## config.mk

```make
export PLATFORM = ihp-sg13g2
export DESIGN_NAME = ffo_normalize_pipe_flat
export DESIGN_NICKNAME = d
export VERILOG_FILES = /design/src/rtl/ffo_pkg.sv /design/src/rtl/ffo_normalize_pipe_if.sv /design/src/rtl/ffo_encode.sv /design/src/rtl/ffo_normalize_pipe.sv /design/src/flat_wrapper.sv
export SDC_FILE = /design/constraint.sdc
export NUM_CORES = 1
export LEC_CHECK = 0
export BUFFER_PORTS_ARGS = -buffer_cell sg13g2_buf_2
export CORE_UTILIZATION = 47
export DETAILED_ROUTE_END_ITERATION = 10
export PLACE_DENSITY = 0.69
export SYNTH_ARGS = -nofsm -noshare
export SYNTH_HDL_FRONTEND = slang
export SYNTH_HIERARCHICAL = 1
export SYNTH_SLANG_ARGS = --single-unit
```

## constraint.sdc

```tcl
create_clock -name clock -period 1.5 [get_ports clock]
set_clock_uncertainty 0.2 [all_clocks]
set_input_delay 0.075 -clock clock [delete_from_list [all_inputs] [get_ports clock]]
set_output_delay 0.075 -clock clock [all_outputs]
set_load 0.02 [all_outputs]
```

## src/rtl/ffo_pkg.sv

```systemverilog
// Shared types and helpers for the find-first-one / normalise pipeline.
package ffo_pkg;

  // Search direction carried with each transaction.
  typedef enum logic {
    FFO_MSB = 1'b0,
    FFO_LSB = 1'b1
  } ffo_mode_t;

  // Widest legal operand is 64 bits; the zero count then needs 7 bits.
  localparam int FFO_MAX_WIDTH = 64;
  localparam int FFO_CNT_MAX_W = 7;

  // Count reported for an all-zero operand: every bit was skipped.
  function automatic logic [FFO_CNT_MAX_W-1:0] ffo_zero_count(input int unsigned width);
    return FFO_CNT_MAX_W'(width);
  endfunction

endpackage

```

## src/rtl/ffo_normalize_pipe_if.sv

```systemverilog
// Input/output handshake bundle for ffo_normalize_pipe.
interface ffo_normalize_pipe_if #(
  parameter int WIDTH = 32
);
  localparam int IDX_W = $clog2(WIDTH);
  localparam int CNT_W = $clog2(WIDTH + 1);

  logic             inValid;
  logic             inReady;
  logic [WIDTH-1:0] inData;
  logic             inMode;
  logic             outValid;
  logic             outReady;
  logic             outFound;
  logic [IDX_W-1:0] outIndex;
  logic [CNT_W-1:0] outCount;
  logic [WIDTH-1:0] outData;
  logic             outMode;

  // Producer/consumer side (drives operands, accepts results).
  modport master (
    output inValid, inData, inMode, outReady,
    input  inReady, outValid, outFound, outIndex, outCount, outData, outMode
  );

  // The normalise unit itself.
  modport slave (
    input  inValid, inData, inMode, outReady,
    output inReady, outValid, outFound, outIndex, outCount, outData, outMode
  );
endinterface

```

## src/rtl/ffo_encode.sv

```systemverilog
// Combinational find-first-one encoder built as a halving tree.
// The operand is zero-padded to a power of two; each tree node merges two
// halves, picking the upper half (MSB search) or the lower half (LSB search)
// when it holds a one. Padding bits are zero, so the index never points past
// WIDTH-1, and an all-zero operand yields index 0.
module ffo_encode
  import ffo_pkg::*;
#(
  parameter  int WIDTH = 32,
  localparam int IDX_W = $clog2(WIDTH)
) (
  input  logic [WIDTH-1:0] i_data,
  input  ffo_mode_t        i_mode,
  output logic             o_found,
  output logic [IDX_W-1:0] o_index
);

  localparam int P = 1 << IDX_W;

  logic [P-1:0]     w_pad;
  // Heap-ordered tree: node n has children 2n (low half) and 2n+1 (high half);
  // leaves P..2P-1 are the operand bits, node 1 is the root.
  logic [2*P-1:1]   w_f;
  logic [IDX_W-1:0] w_i [1:2*P-1];

  assign w_pad = P'(i_data);

  // Evaluate the tree level by level from the leaves up to the root.
  always_comb begin
    w_f = '0;
    for (int n = 1; n < 2 * P; n++) begin
      w_i[n] = '0;
    end
    for (int n = 0; n < P; n++) begin
      w_f[P + n] = w_pad[n];
    end
    for (int l = 1; l <= IDX_W; l++) begin
      for (int n = (P >> l); n < (P >> (l - 1)); n++) begin
        logic v_sel;
        if (i_mode == FFO_MSB) begin
          v_sel = w_f[2*n+1];
        end else begin
          v_sel = !w_f[2*n] && w_f[2*n+1];
        end
        w_f[n]      = w_f[2*n] | w_f[2*n+1];
        w_i[n]      = v_sel ? w_i[2*n+1] : w_i[2*n];
        w_i[n][l-1] = v_sel;
      end
    end
  end

  assign o_found = w_f[1];
  assign o_index = w_i[1];

endmodule

```

## src/rtl/ffo_normalize_pipe.sv

```systemverilog
// Two-stage find-first-one and normalise pipeline with valid/ready flow control.
// Stage 1 registers the operand together with the encoder result; stage 2
// derives the zero count, barrel-shifts the operand and holds the result until
// the consumer takes it.
module ffo_normalize_pipe
  import ffo_pkg::*;
#(
  parameter  int WIDTH = 32,
  localparam int IDX_W = $clog2(WIDTH),
  localparam int CNT_W = $clog2(WIDTH + 1)
) (
  input  logic              clock,
  input  logic              resetN,
  ffo_normalize_pipe_if.slave bus
);

  localparam logic [CNT_W-1:0] ZERO_CNT = CNT_W'(ffo_zero_count(WIDTH));

  // Stage-1 payload: the operand plus what the encoder found in it.
  typedef struct packed {
    logic [WIDTH-1:0] data;
    ffo_mode_t        mode;
    logic             found;
    logic [IDX_W-1:0] index;
  } s1_payload_t;

  logic        r_s1_valid;
  s1_payload_t r_s1;

  logic             r_out_valid;
  logic             r_out_found;
  logic [IDX_W-1:0] r_out_index;
  logic [CNT_W-1:0] r_out_count;
  logic [WIDTH-1:0] r_out_data;
  logic             r_out_mode;

  logic             w_s2_free;
  logic             w_s1_free;
  logic             w_in_xfer;
  logic             w_s2_load;
  ffo_mode_t        w_in_mode;
  logic             w_enc_found;
  logic [IDX_W-1:0] w_enc_index;
  logic [CNT_W-1:0] w_count;
  logic [WIDTH-1:0] w_norm;

  // Each stage may advance when the stage after it is empty or draining.
  assign w_s2_free = !r_out_valid || bus.outReady;
  assign w_s1_free = !r_s1_valid || w_s2_free;
  assign w_in_xfer = bus.inValid && w_s1_free;
  assign w_s2_load = r_s1_valid && w_s2_free;
  assign w_in_mode = ffo_mode_t'(bus.inMode);

  ffo_encode #(
    .WIDTH (WIDTH)
  ) u_encode (
    .i_data  (bus.inData),
    .i_mode  (w_in_mode),
    .o_found (w_enc_found),
    .o_index (w_enc_index)
  );

  // Stage 1: capture the operand and encoder result on an input transfer.
  always_ff @(posedge clock) begin
    if (!resetN) begin
      r_s1_valid <= 1'b0;
      r_s1       <= '0;
    end else if (w_in_xfer) begin
      r_s1_valid <= 1'b1;
      r_s1.data  <= bus.inData;
      r_s1.mode  <= w_in_mode;
      r_s1.found <= w_enc_found;
      r_s1.index <= w_enc_index;
    end else if (w_s2_load) begin
      r_s1_valid <= 1'b0;
    end
  end

  // Zero count and normalising shift; counts stay within CNT_W so no wrap occurs.
  always_comb begin
    w_count = ZERO_CNT;
    w_norm  = '0;
    if (r_s1.found) begin
      if (r_s1.mode == FFO_LSB) begin
        w_count = CNT_W'(r_s1.index);
        w_norm  = r_s1.data >> w_count;
      end else begin
        w_count = CNT_W'(WIDTH - 1) - CNT_W'(r_s1.index);
        w_norm  = r_s1.data << w_count;
      end
    end
  end

  // Stage 2: load a new result, or drop valid once the consumer has taken it.
  always_ff @(posedge clock) begin
    if (!resetN) begin
      r_out_valid <= 1'b0;
      r_out_found <= 1'b0;
      r_out_index <= '0;
      r_out_count <= '0;
      r_out_data  <= '0;
      r_out_mode  <= 1'b0;
    end else if (w_s2_load) begin
      r_out_valid <= 1'b1;
      r_out_found <= r_s1.found;
      r_out_index <= r_s1.index;
      r_out_count <= w_count;
      r_out_data  <= w_norm;
      r_out_mode  <= r_s1.mode;
    end else if (bus.outReady) begin
      r_out_valid <= 1'b0;
    end
  end

  assign bus.inReady  = w_s1_free;
  assign bus.outValid = r_out_valid;
  assign bus.outFound = r_out_found;
  assign bus.outIndex = r_out_index;
  assign bus.outCount = r_out_count;
  assign bus.outData  = r_out_data;
  assign bus.outMode  = r_out_mode;

endmodule

```

## src/flat_wrapper.sv

```systemverilog
// flat-port wrapper written by rule: the top's interface ports become plain ports
module ffo_normalize_pipe_flat import ffo_pkg::*;
#(
  parameter  int WIDTH = 32,
  localparam int IDX_W = $clog2(WIDTH),
  localparam int CNT_W = $clog2(WIDTH + 1)
)
  (clock, resetN, bus_inValid, bus_inData, bus_inMode, bus_outReady, bus_inReady, bus_outValid, bus_outFound, bus_outIndex, bus_outCount, bus_outData, bus_outMode);
  ffo_normalize_pipe_if #(.WIDTH(WIDTH)) bus_i ();
  input  logic clock;
  input  logic resetN;
  input wire logic [$bits(bus_i.inValid)-1:0] bus_inValid;
  input wire logic [$bits(bus_i.inData)-1:0] bus_inData;
  input wire logic [$bits(bus_i.inMode)-1:0] bus_inMode;
  input wire logic [$bits(bus_i.outReady)-1:0] bus_outReady;
  output wire logic [$bits(bus_i.inReady)-1:0] bus_inReady;
  output wire logic [$bits(bus_i.outValid)-1:0] bus_outValid;
  output wire logic [$bits(bus_i.outFound)-1:0] bus_outFound;
  output wire logic [$bits(bus_i.outIndex)-1:0] bus_outIndex;
  output wire logic [$bits(bus_i.outCount)-1:0] bus_outCount;
  output wire logic [$bits(bus_i.outData)-1:0] bus_outData;
  output wire logic [$bits(bus_i.outMode)-1:0] bus_outMode;
  assign bus_i.inValid = bus_inValid;
  assign bus_i.inData = bus_inData;
  assign bus_i.inMode = bus_inMode;
  assign bus_i.outReady = bus_outReady;
  assign bus_inReady = bus_i.inReady;
  assign bus_outValid = bus_i.outValid;
  assign bus_outFound = bus_i.outFound;
  assign bus_outIndex = bus_i.outIndex;
  assign bus_outCount = bus_i.outCount;
  assign bus_outData = bus_i.outData;
  assign bus_outMode = bus_i.outMode;
  ffo_normalize_pipe #(.WIDTH(WIDTH)) u_core (.clock(clock), .resetN(resetN), .bus(bus_i));
endmodule
```

# After elaboration in Yosys (flattened, before gate mapping)

Cells that the tools add are included.

Output and inout port bits: 47
Bits of input ports: 37
Register bits: 86
Logic and storage cells: 169

Shift-type cells: 2
Bitwise logic cells: 31
Multiplexer cells: 54
Add/sub/neg operators: 1
Reductions and logical operators: 70

Operators with widths:

| operator            | count |
|---|---|
| $mux 32             | 2 |
| $mux 1              | 43 |
| $logic_and 1x1->1   | 33 |
| $logic_not 1->1     | 33 |
| $shl 32x6->32       | 1 |
| $shr 32x5->32       | 1 |
| $or 1x1->1          | 31 |
| $mux 6              | 2 |
| $mux 2              | 4 |
| $mux 3              | 2 |
| $sub 5x5->6 const A | 1 |
| $mux 4              | 1 |
| $reduce_bool 2->1   | 2 |
| $logic_or 1x1->1    | 2 |

# Longest topological paths before layout

Gate-level depths: netlist of run 1.

Depth in word-level cells: 8
Depth in mapped cells: 10
Depth with buffers taken out: 8

# Cells and area by module

The synthesis of run 1 kept the hierarchy.

By module, submodules not included:

| module             | cells an instance | sequential area each (um2) | times used | area an instance (um2) |
|---|---|---|---|---|
| ffo_normalize_pipe | 745               | 4213.0                     | 1          | 12494.3 |
| ffo_encode         | 126               | 0.0                        | 1          | 1315.3 |

# Worst setup path before layout of run 1

Ideal clock, no wire load.

Path kind: register -> register
From: register u_core/r_s1[1] (netlist name)
To: register u_core.r_out_data[15] (netlist: u_core/bus.outData[15])
Cell stages (with the launch flop): 8
Required time: 1174 ps
Setup time: 126 ps
Clock period less this slack: 1395 ps
Path buffers: 2
Arrival time: 1069 ps
Slack: 105 ps
Path through: dfrbpq_1 buf_16 buf_16 mux4_1 mux2_1 a221oi_1 a21o_1 o21ai_1

Word-level cells in the longest chain between the ends: 4
Elaborated cells between the ends (all ways): 5
Those cells by class: add/sub: 1; shift: 2; mux: 2

RTL lines:

| element                | RTL line                  | text |
|---|---|---|
| start: declaration     | ffo_normalize_pipe.sv:28  | `s1_payload_t r_s1;` |
| $sub 5x5->6            | ffo_normalize_pipe.sv:88  | `w_count = CNT_W'(WIDTH - 1) - CNT_W'(r_s1.index);` |
| $shl 32x6->32          | ffo_normalize_pipe.sv:89  | `w_norm = r_s1.data << w_count;` |
| $mux 32 *              | ffo_normalize_pipe.sv:84  | `if (r_s1.mode == FFO_LSB) begin` |
| $mux 32 *              | ffo_normalize_pipe.sv:83  | `if (r_s1.found) begin` |
| end signal: assignment | ffo_normalize_pipe.sv:108 | `r_out_data <= w_norm;` |
| end: declaration       | ffo_normalize_pipe.sv:34  | `logic [WIDTH-1:0] r_out_data;` |

Mark *: on every way between the ends. The rest lies on a longest branch, timed or not.
A chain may end at the register's enable or synchronous reset.

# Final worst setup path of run 1

From: register u_core/r_s1[1] (netlist name)
To: register u_core.r_out_data[12] (netlist: u_core/bus.outData[12])

The elaborated chain is that of the path after synthesis.

==> results.toml, run 1 <==
[floorplan]
rows = 44
die_area_mm2 = 0.04261
die_h_um = 206.4
taps = 0
io_pins = 84
core_area_mm2 = 0.02842
fp.dieW_um = 206.4
start_util_pct = 48.60

[synthesis]
yosysWarnings = 5
synth_seq_area_share_pct = 30.51
ys_ff_latch = 86
yosys.area.top_type_share_pct = 30.51
ys_top_cells_by_count = "nand2_1, dfrbpq_1, nand3_1"
synth_area_leader_cell = "dfrbpq_1"
netlist_top_cells_area = "dfrbpq_1, mux4_1, mux2_1"
synth.most_common_cell = "nand2_1"
synth_cell_types = 40
ys.flop_type = "dfrbpq_1"
syn-cell-area_mm2 = 0.01381
syn_inst = 871
postSynthAreaPerCell_um2 = 15.86

[detailed_routing]
drtIter0Drc = 635
drt-metal2-wl_um = 17230
route.metal3.wl_um = 15610
drc = 0
ant_nets = 0
routed_wl_um = 36010
dr_wl_metal4_um = 3165
drtPass1Iterations = 5
viasPerCell = 6.570
vias = 8272
wire_per_inst_um = 28.60

[placement]
io_buffers = 83
place.gp.congestion = 0.5499
dpl_cell_area_mm2 = 0.01600
dpl.hpwl_um = 28100
dp_cells = 1165

[clock_tree]
clockBufferDepth = 2
cts_htree_levels = 4
insertion_delay_ns = 0.31
clk_transition_reported_paths_ns = 0.03
numCtsBuffers = 17
cts_sinks = 86
cts-root-buf = "buf_8"
cts_tree = "built"

[final_layout]
fill_cells = 1455
final_cell_area_mm2 = 0.01797
regArea_mm2 = 0.004222
drive_gt1_share_pct = 17.24
multi_input_area_mm2 = 0.008268
final_util_pct = 63.21
fin_cells = 1259
final_nets = 1288
diodes = 0
area_growth_pct = 30.08

[timing]
drv_fanout = 1
slew-limit-headroom_pct = 89.95
min_period_ns = 1.607
hold_slack_ns = 0.08403
setup_viol_count_final = 28
min_period_over_period_pct = 107.2
slew_violations = 0
tightest_slew_ns = 0.2520
rsz0062_at_grt = "true"
final-hold-violation-count = 0
clock.fmax_ghz = 0.6222
layout_setup_ws_ns = -0.1073

[worst_setup_path]
cp-end-kind = "register"
required_ns = 1.48
cpMaxStageDelayCell = "dfrbpq_2"
worstSetupPathType = "reg2reg"
start_kind = "register"
max_stage_delay_ns = 0.27
crit_chain = "buf_8 > buf_4 > buf_8 > mux4_1 > mux2_1 > mux2_1 > a22oi_1 > a221oi_1"
arrival_ns = 1.59
reg2regPathDepth = 8
crit_path_max_fanout = 8

[run_status]
status = "finished with violations"
violations = "max-fanout violations, negative setup slack"

[hold_path]
hold_class = "reg2reg"
hold_depth = 2

[global_route]
grt_pass1_vias = 7971
grt_max_degree = 17
grtUsageTotal_pct = 11.05
grt_overflow = 0
grt_pass1_wl_um = 54420
antenna_found_initial = 0

[power]
p_leak_nw = 779.5
peakVddDrop_uv = 9167
p_total_mw = 7.083
power_density_mw_per_mm2 = 394.2

[job]
maxCapViolCount = 0
-- worst paths after layout --
kind	start	to	slack (ns)
setup / recovery	u_core/r_s1[1]	u_core/bus.outData[12]	-0.11
hold / removal	u_core/bus.outData[7]	u_core/bus.outData[7]	0.08
setup reg to reg	u_core/r_s1[1]	u_core/bus.outData[12]	-0.11
hold reg to reg	u_core/bus.outData[7]	u_core/bus.outData[7]	0.08
-- sequential cells by signal (all words and copies together) (netlist names) --
signal / flops
u_core/bus.outCount: 6
u_core/bus.outFound: 1
u_core/r_s1: 39
u_core/r_s1_valid: 1
u_core/bus.outIndex: 5
u_core/bus.outData: 32
u_core/bus.outValid: 1
u_core/bus.outMode: 1
-- metrics by stage --
step | TNS (ns) | setup WS, ns
4_1_cts | -0.5241 | -0.04779
6_report | -1.397 | -0.1073
5_1_grt | -2.247 | -0.1160
3_3_place_gp | -1.025 | -0.07805
2_1_floorplan | 0 | 0.1046
3_5_place_dp | -2.244 | -0.1532
-- final cells by class --
cell class,instances,share of cell area (%)
clock inverters,10,0.3030
tie cells,86,3.474
inverters,16,0.5150
flip-flops and latches,86,23.50
clock buffers,17,4.171
repair buffers,383,22.02
multi-input cells,661,46.02
-- critical path: cells and delay by family, from the launching register on --
family	cells	cell delay (ns)
muxes	3	0.51
buffers and inverters	3	0.29
DFF	1	0.27
AOI/OAI and AO/OA	2	0.22
-- report_power, final --
part | internal, mW | switching [mW]
clock | 1.62 | 0.766
combinational | 0.758 | 0.665
sequential | 3.20 | 0.0803
total | 5.57 | 1.51
-- cells in the final DEF (no fill, tap or decap), types with 4 or more instances in the layout --
master / count
mux2_1: 71
nand4_1: 14
dlygate4sd2_1: 8
buf_8: 23
o21ai_1: 47
nand3_1: 78
or2_1: 8
buf_16: 18
nand2_2: 6
nand2b_1: 12
nor2b_1: 13
xor2_1: 4
tiehi: 86
dfrbpq_2: 5
a21oi_1: 63
nor2b_2: 5
nor4_1: 4
a221oi_1: 34
mux2_2: 4
nor4_2: 4
a21o_1: 5
nor2_1: 40
buf_2: 109
buf_4: 23
mux4_1: 45
a22oi_1: 43
dlygate4sd3_1: 35
nor3_1: 12
buf_1: 184
nor2_2: 10
nand2_1: 102
inv_1: 23
dfrbpq_1: 81
nand3b_1: 4
and2_1: 15
-- routing by layer --
metal | global-route usage [%] | vias up | part of all wire (%)
Metal5 | 0 | - | 0.017
Metal4 | 0.8768 | 4 | 8.8
Metal3 | 16.99 | 443 | 43
Metal2 | 27.54 | 3818 | 48
Metal1 | - | 4007 | -
-- kinds of logic after synthesis --
group | after synthesis | synth area share (%)
other cells | 1 | 0.05255
xor+xnor | 4 | 0.4204
simple gates | 342 | 21.80
mux | 120 | 22.28
buf+inv | 123 | 10.08
compound gates | 195 | 14.86
flops | 86 | 30.51
-- timing repair --
item / in CTS / in global routing
hold endpoints to repair: 43 / 7
gates cloned: 0 / 0
setup buffers: 7 / 31
resized for setup: 23 / 50
pin swaps: 14 / 43
hold buffers: 36 / 7
endpoints found under the setup margin: 33 / 55
(Power assumes the default switching activity.)
==> run 2: changes to the inputs <==
--- a/config.mk
+++ b/config.mk
@@ -6,9 +6,9 @@
 export NUM_CORES = 1
 export LEC_CHECK = 0
 export BUFFER_PORTS_ARGS = -buffer_cell sg13g2_buf_2
-export CORE_UTILIZATION = 47
+export CORE_UTILIZATION = 55
 export DETAILED_ROUTE_END_ITERATION = 10
-export PLACE_DENSITY = 0.69
+export PLACE_DENSITY = 0.79
 export SYNTH_ARGS = -nofsm -noshare
 export SYNTH_HDL_FRONTEND = slang
 export SYNTH_HIERARCHICAL = 1
==> run 2 against run 1 <==
Against the previous run:
- the run ends with negative hold slack, max-fanout violations, negative setup slack unresolved
- core utilization is 12 points higher
- design area is 2.4% higher
- cell count is 1.3% higher
- clock power hardly changed
- via count is 7.0% higher
- count of clock-buffer cells in the layout stayed put
- register-to-register slack worse by 0.03 ns
- critical endpoint is now u_core/bus.outData[17]
- non-clock buffer count is 16 higher
- first-iteration DRC count is 70% higher
- worst setup slack worse by 0.027 ns
- flip-flop and latch count stayed put
==> results.toml, run 2 (synthesized netlist as in run 1, its figures left out) <==
[timing]
slew-limit-headroom_pct = 88.88
slew_violations = 0
clock.fmax_ghz = 0.6117
setup_viol_count_final = 30
rsz0062_at_grt = "true"
hold_slack_ns = -0.01477
final-hold-violation-count = 2
min_period_over_period_pct = 109.0
drv_fanout = 1
tightest_slew_ns = 0.2789
min_period_ns = 1.635
layout_setup_ws_ns = -0.1347

[final_layout]
final_util_pct = 75.20
diodes = 0
area_growth_pct = 33.26
largest-register = "u_core/r_s1"
drive_gt1_share_pct = 17.96
largest_reg_flops = 39
final_cell_mix = "buf_1, buf_2, nand2_1, tiehi, dfrbpq_1"
final_common_cell = "buf_1"
final_nets = 1304

[detailed_routing]
wire_per_inst_um = 31.04
route.metal3.wl_um = 15780
drc = 0
vias = 8853
dr_wl_metal4_um = 5365
viasPerCell = 6.944
drt-metal2-wl_um = 18300
routed_wl_um = 39570
drtIter0Drc = 1078
drtPass1Iterations = 5
ant_nets = 0

[hold_path]
hold_class = "in2reg"

[worst_setup_path]
r2r-end = "u_core/bus.outData[17]"
crit_chain = "buf_8 > buf_16 > buf_8 > mux4_1 > buf_1 > mux2_1 > buf_1 > nand3_1 > and4_1 > a221oi_1"
arrival_ns = 1.59
reg2reg_setup_slack_ns = -0.13
r2r-start = "u_core/r_s1[1]"
cpMaxStageDelayCell = "mux4_1"
reg2regPathDepth = 10
required_ns = 1.46
start_kind = "register"
max_stage_delay_ns = 0.23
endpoint = "u_core/bus.outData[17]"
cp-end-kind = "register"
startpoint = "u_core/r_s1[1]"
crit_path_max_fanout = 8
worstSetupPathType = "reg2reg"

[placement]
io_buffers = 83
dpl.hpwl_um = 28630
place.gp.congestion = 0.5719
pre_cts_ws_ns = -0.4385

[power]
p_total_mw = 7.188
peakVddDrop_uv = 4805
power_density_mw_per_mm2 = 390.6
p_leak_nw = 537.3

[floorplan]
io_pins = 84
start_util_pct = 56.43
core_area_mm2 = 0.02447
fp.dieW_um = 193.5
die_h_um = 193.5
die_area_mm2 = 0.03743
taps = 0
rows = 41

[run_status]
violations = "negative hold slack, max-fanout violations, negative setup slack"
status = "finished with violations"

[clock_tree]
clk_transition_reported_paths_ns = 0.03
cts_sinks = 86
insertion_delay_ns = 0.31
cts_tree = "built"
cts_htree_levels = 4
cts-root-buf = "buf_8"
clockBufferDepth = 2
numCtsBuffers = 17

[global_route]
grt_pass1_vias = 8317
grt_pass1_wl_um = 57530
antenna_found_initial = 0
grtUsageTotal_pct = 13.33
grt_max_degree = 17
grt_overflow = 0

[job]
maxCapViolCount = 0
-- run 2: cell count changes in the layout (fill, tap and decap cells not counted), sizes merged --
| cell | before | now |
|---|---|---|
| buf | 357 | 374 |
| dlygate4sd3 | 35 | 34 |
-- run 2: cell type report --
cell class / count / area (µm²)
tie cells: 86 / 624.2
inverters: 16 / 90.72
clock buffers: 17 / 749.3
multi-input cells: 661 / 8295
clock inverters: 10 / 54.43
flip-flops and latches: 86 / 4224
fillers: 1017 / 6069
repair buffers: 399 / 4367
-- run 2: worst max-delay path: cells and delay by family, from the launching register on --
family          cells  cell delay [ns]
buf+inv             5             0.41
flops               1             0.20
mux                 2             0.34
simple gates        2             0.19
compound gates      1             0.14
-- run 2: what timing repair did --
item | in CTS | in global routing
setup endpoints to repair | 33 | 38
pin swaps | 15 | 48
endpoints found under the hold margin | 43 | 8
resized for setup | 31 | 87
hold buffers | 35 | 7
setup buffers | 16 | 33
-- run 2: through the flow --
stage	TNS [ns]	hold slack (ns)	cells	area (µm²)
after floorplan	0	-0.01568	956	14430
after global placement	-0.7518	0.06973	1165	15920
after detailed placement	-9.815	0.07461	1170	15950
after CTS	-0.3736	0.004515	1248	17600
after global routing	-3.100	0.001003	1275	18410
final	-1.432	-0.01477	1275	18410
-- run 2: metal layers --
layer   vias up  part of all wire [%]  GRT usage [%]
Metal1     4049                     -              -
Metal2     4091                    46          33.70
Metal3      696                    40          19.35
Metal4       17                    14          1.998
Metal5        -                  0.31              0
-- run 2: where the power goes --
part / internal (mW) / total, mW / switching [mW]
Clock: 1.62 / 2.39 / 0.768
Sequential: 3.20 / 3.28 / 0.0832
Combinational: 0.809 / 1.52 / 0.714
-- run 2: worst min path at each step --
stage	endpoint	depth (start not counted)	start	slack [ns]
floorplan	u_core/r_s1[10]	2	bus_inData[3]	-0.02
global placement	u_core/r_s1[35]	3	bus_inData[28]	0.07
detailed placement	u_core/r_s1[35]	3	bus_inData[28]	0.07
CTS	u_core/bus.outValid	6	bus_outReady	0.005
global route	u_core/r_s1[10]	3	bus_inData[3]	0.001
finish	u_core/r_s1[10]	3	bus_inData[3]	-0.01
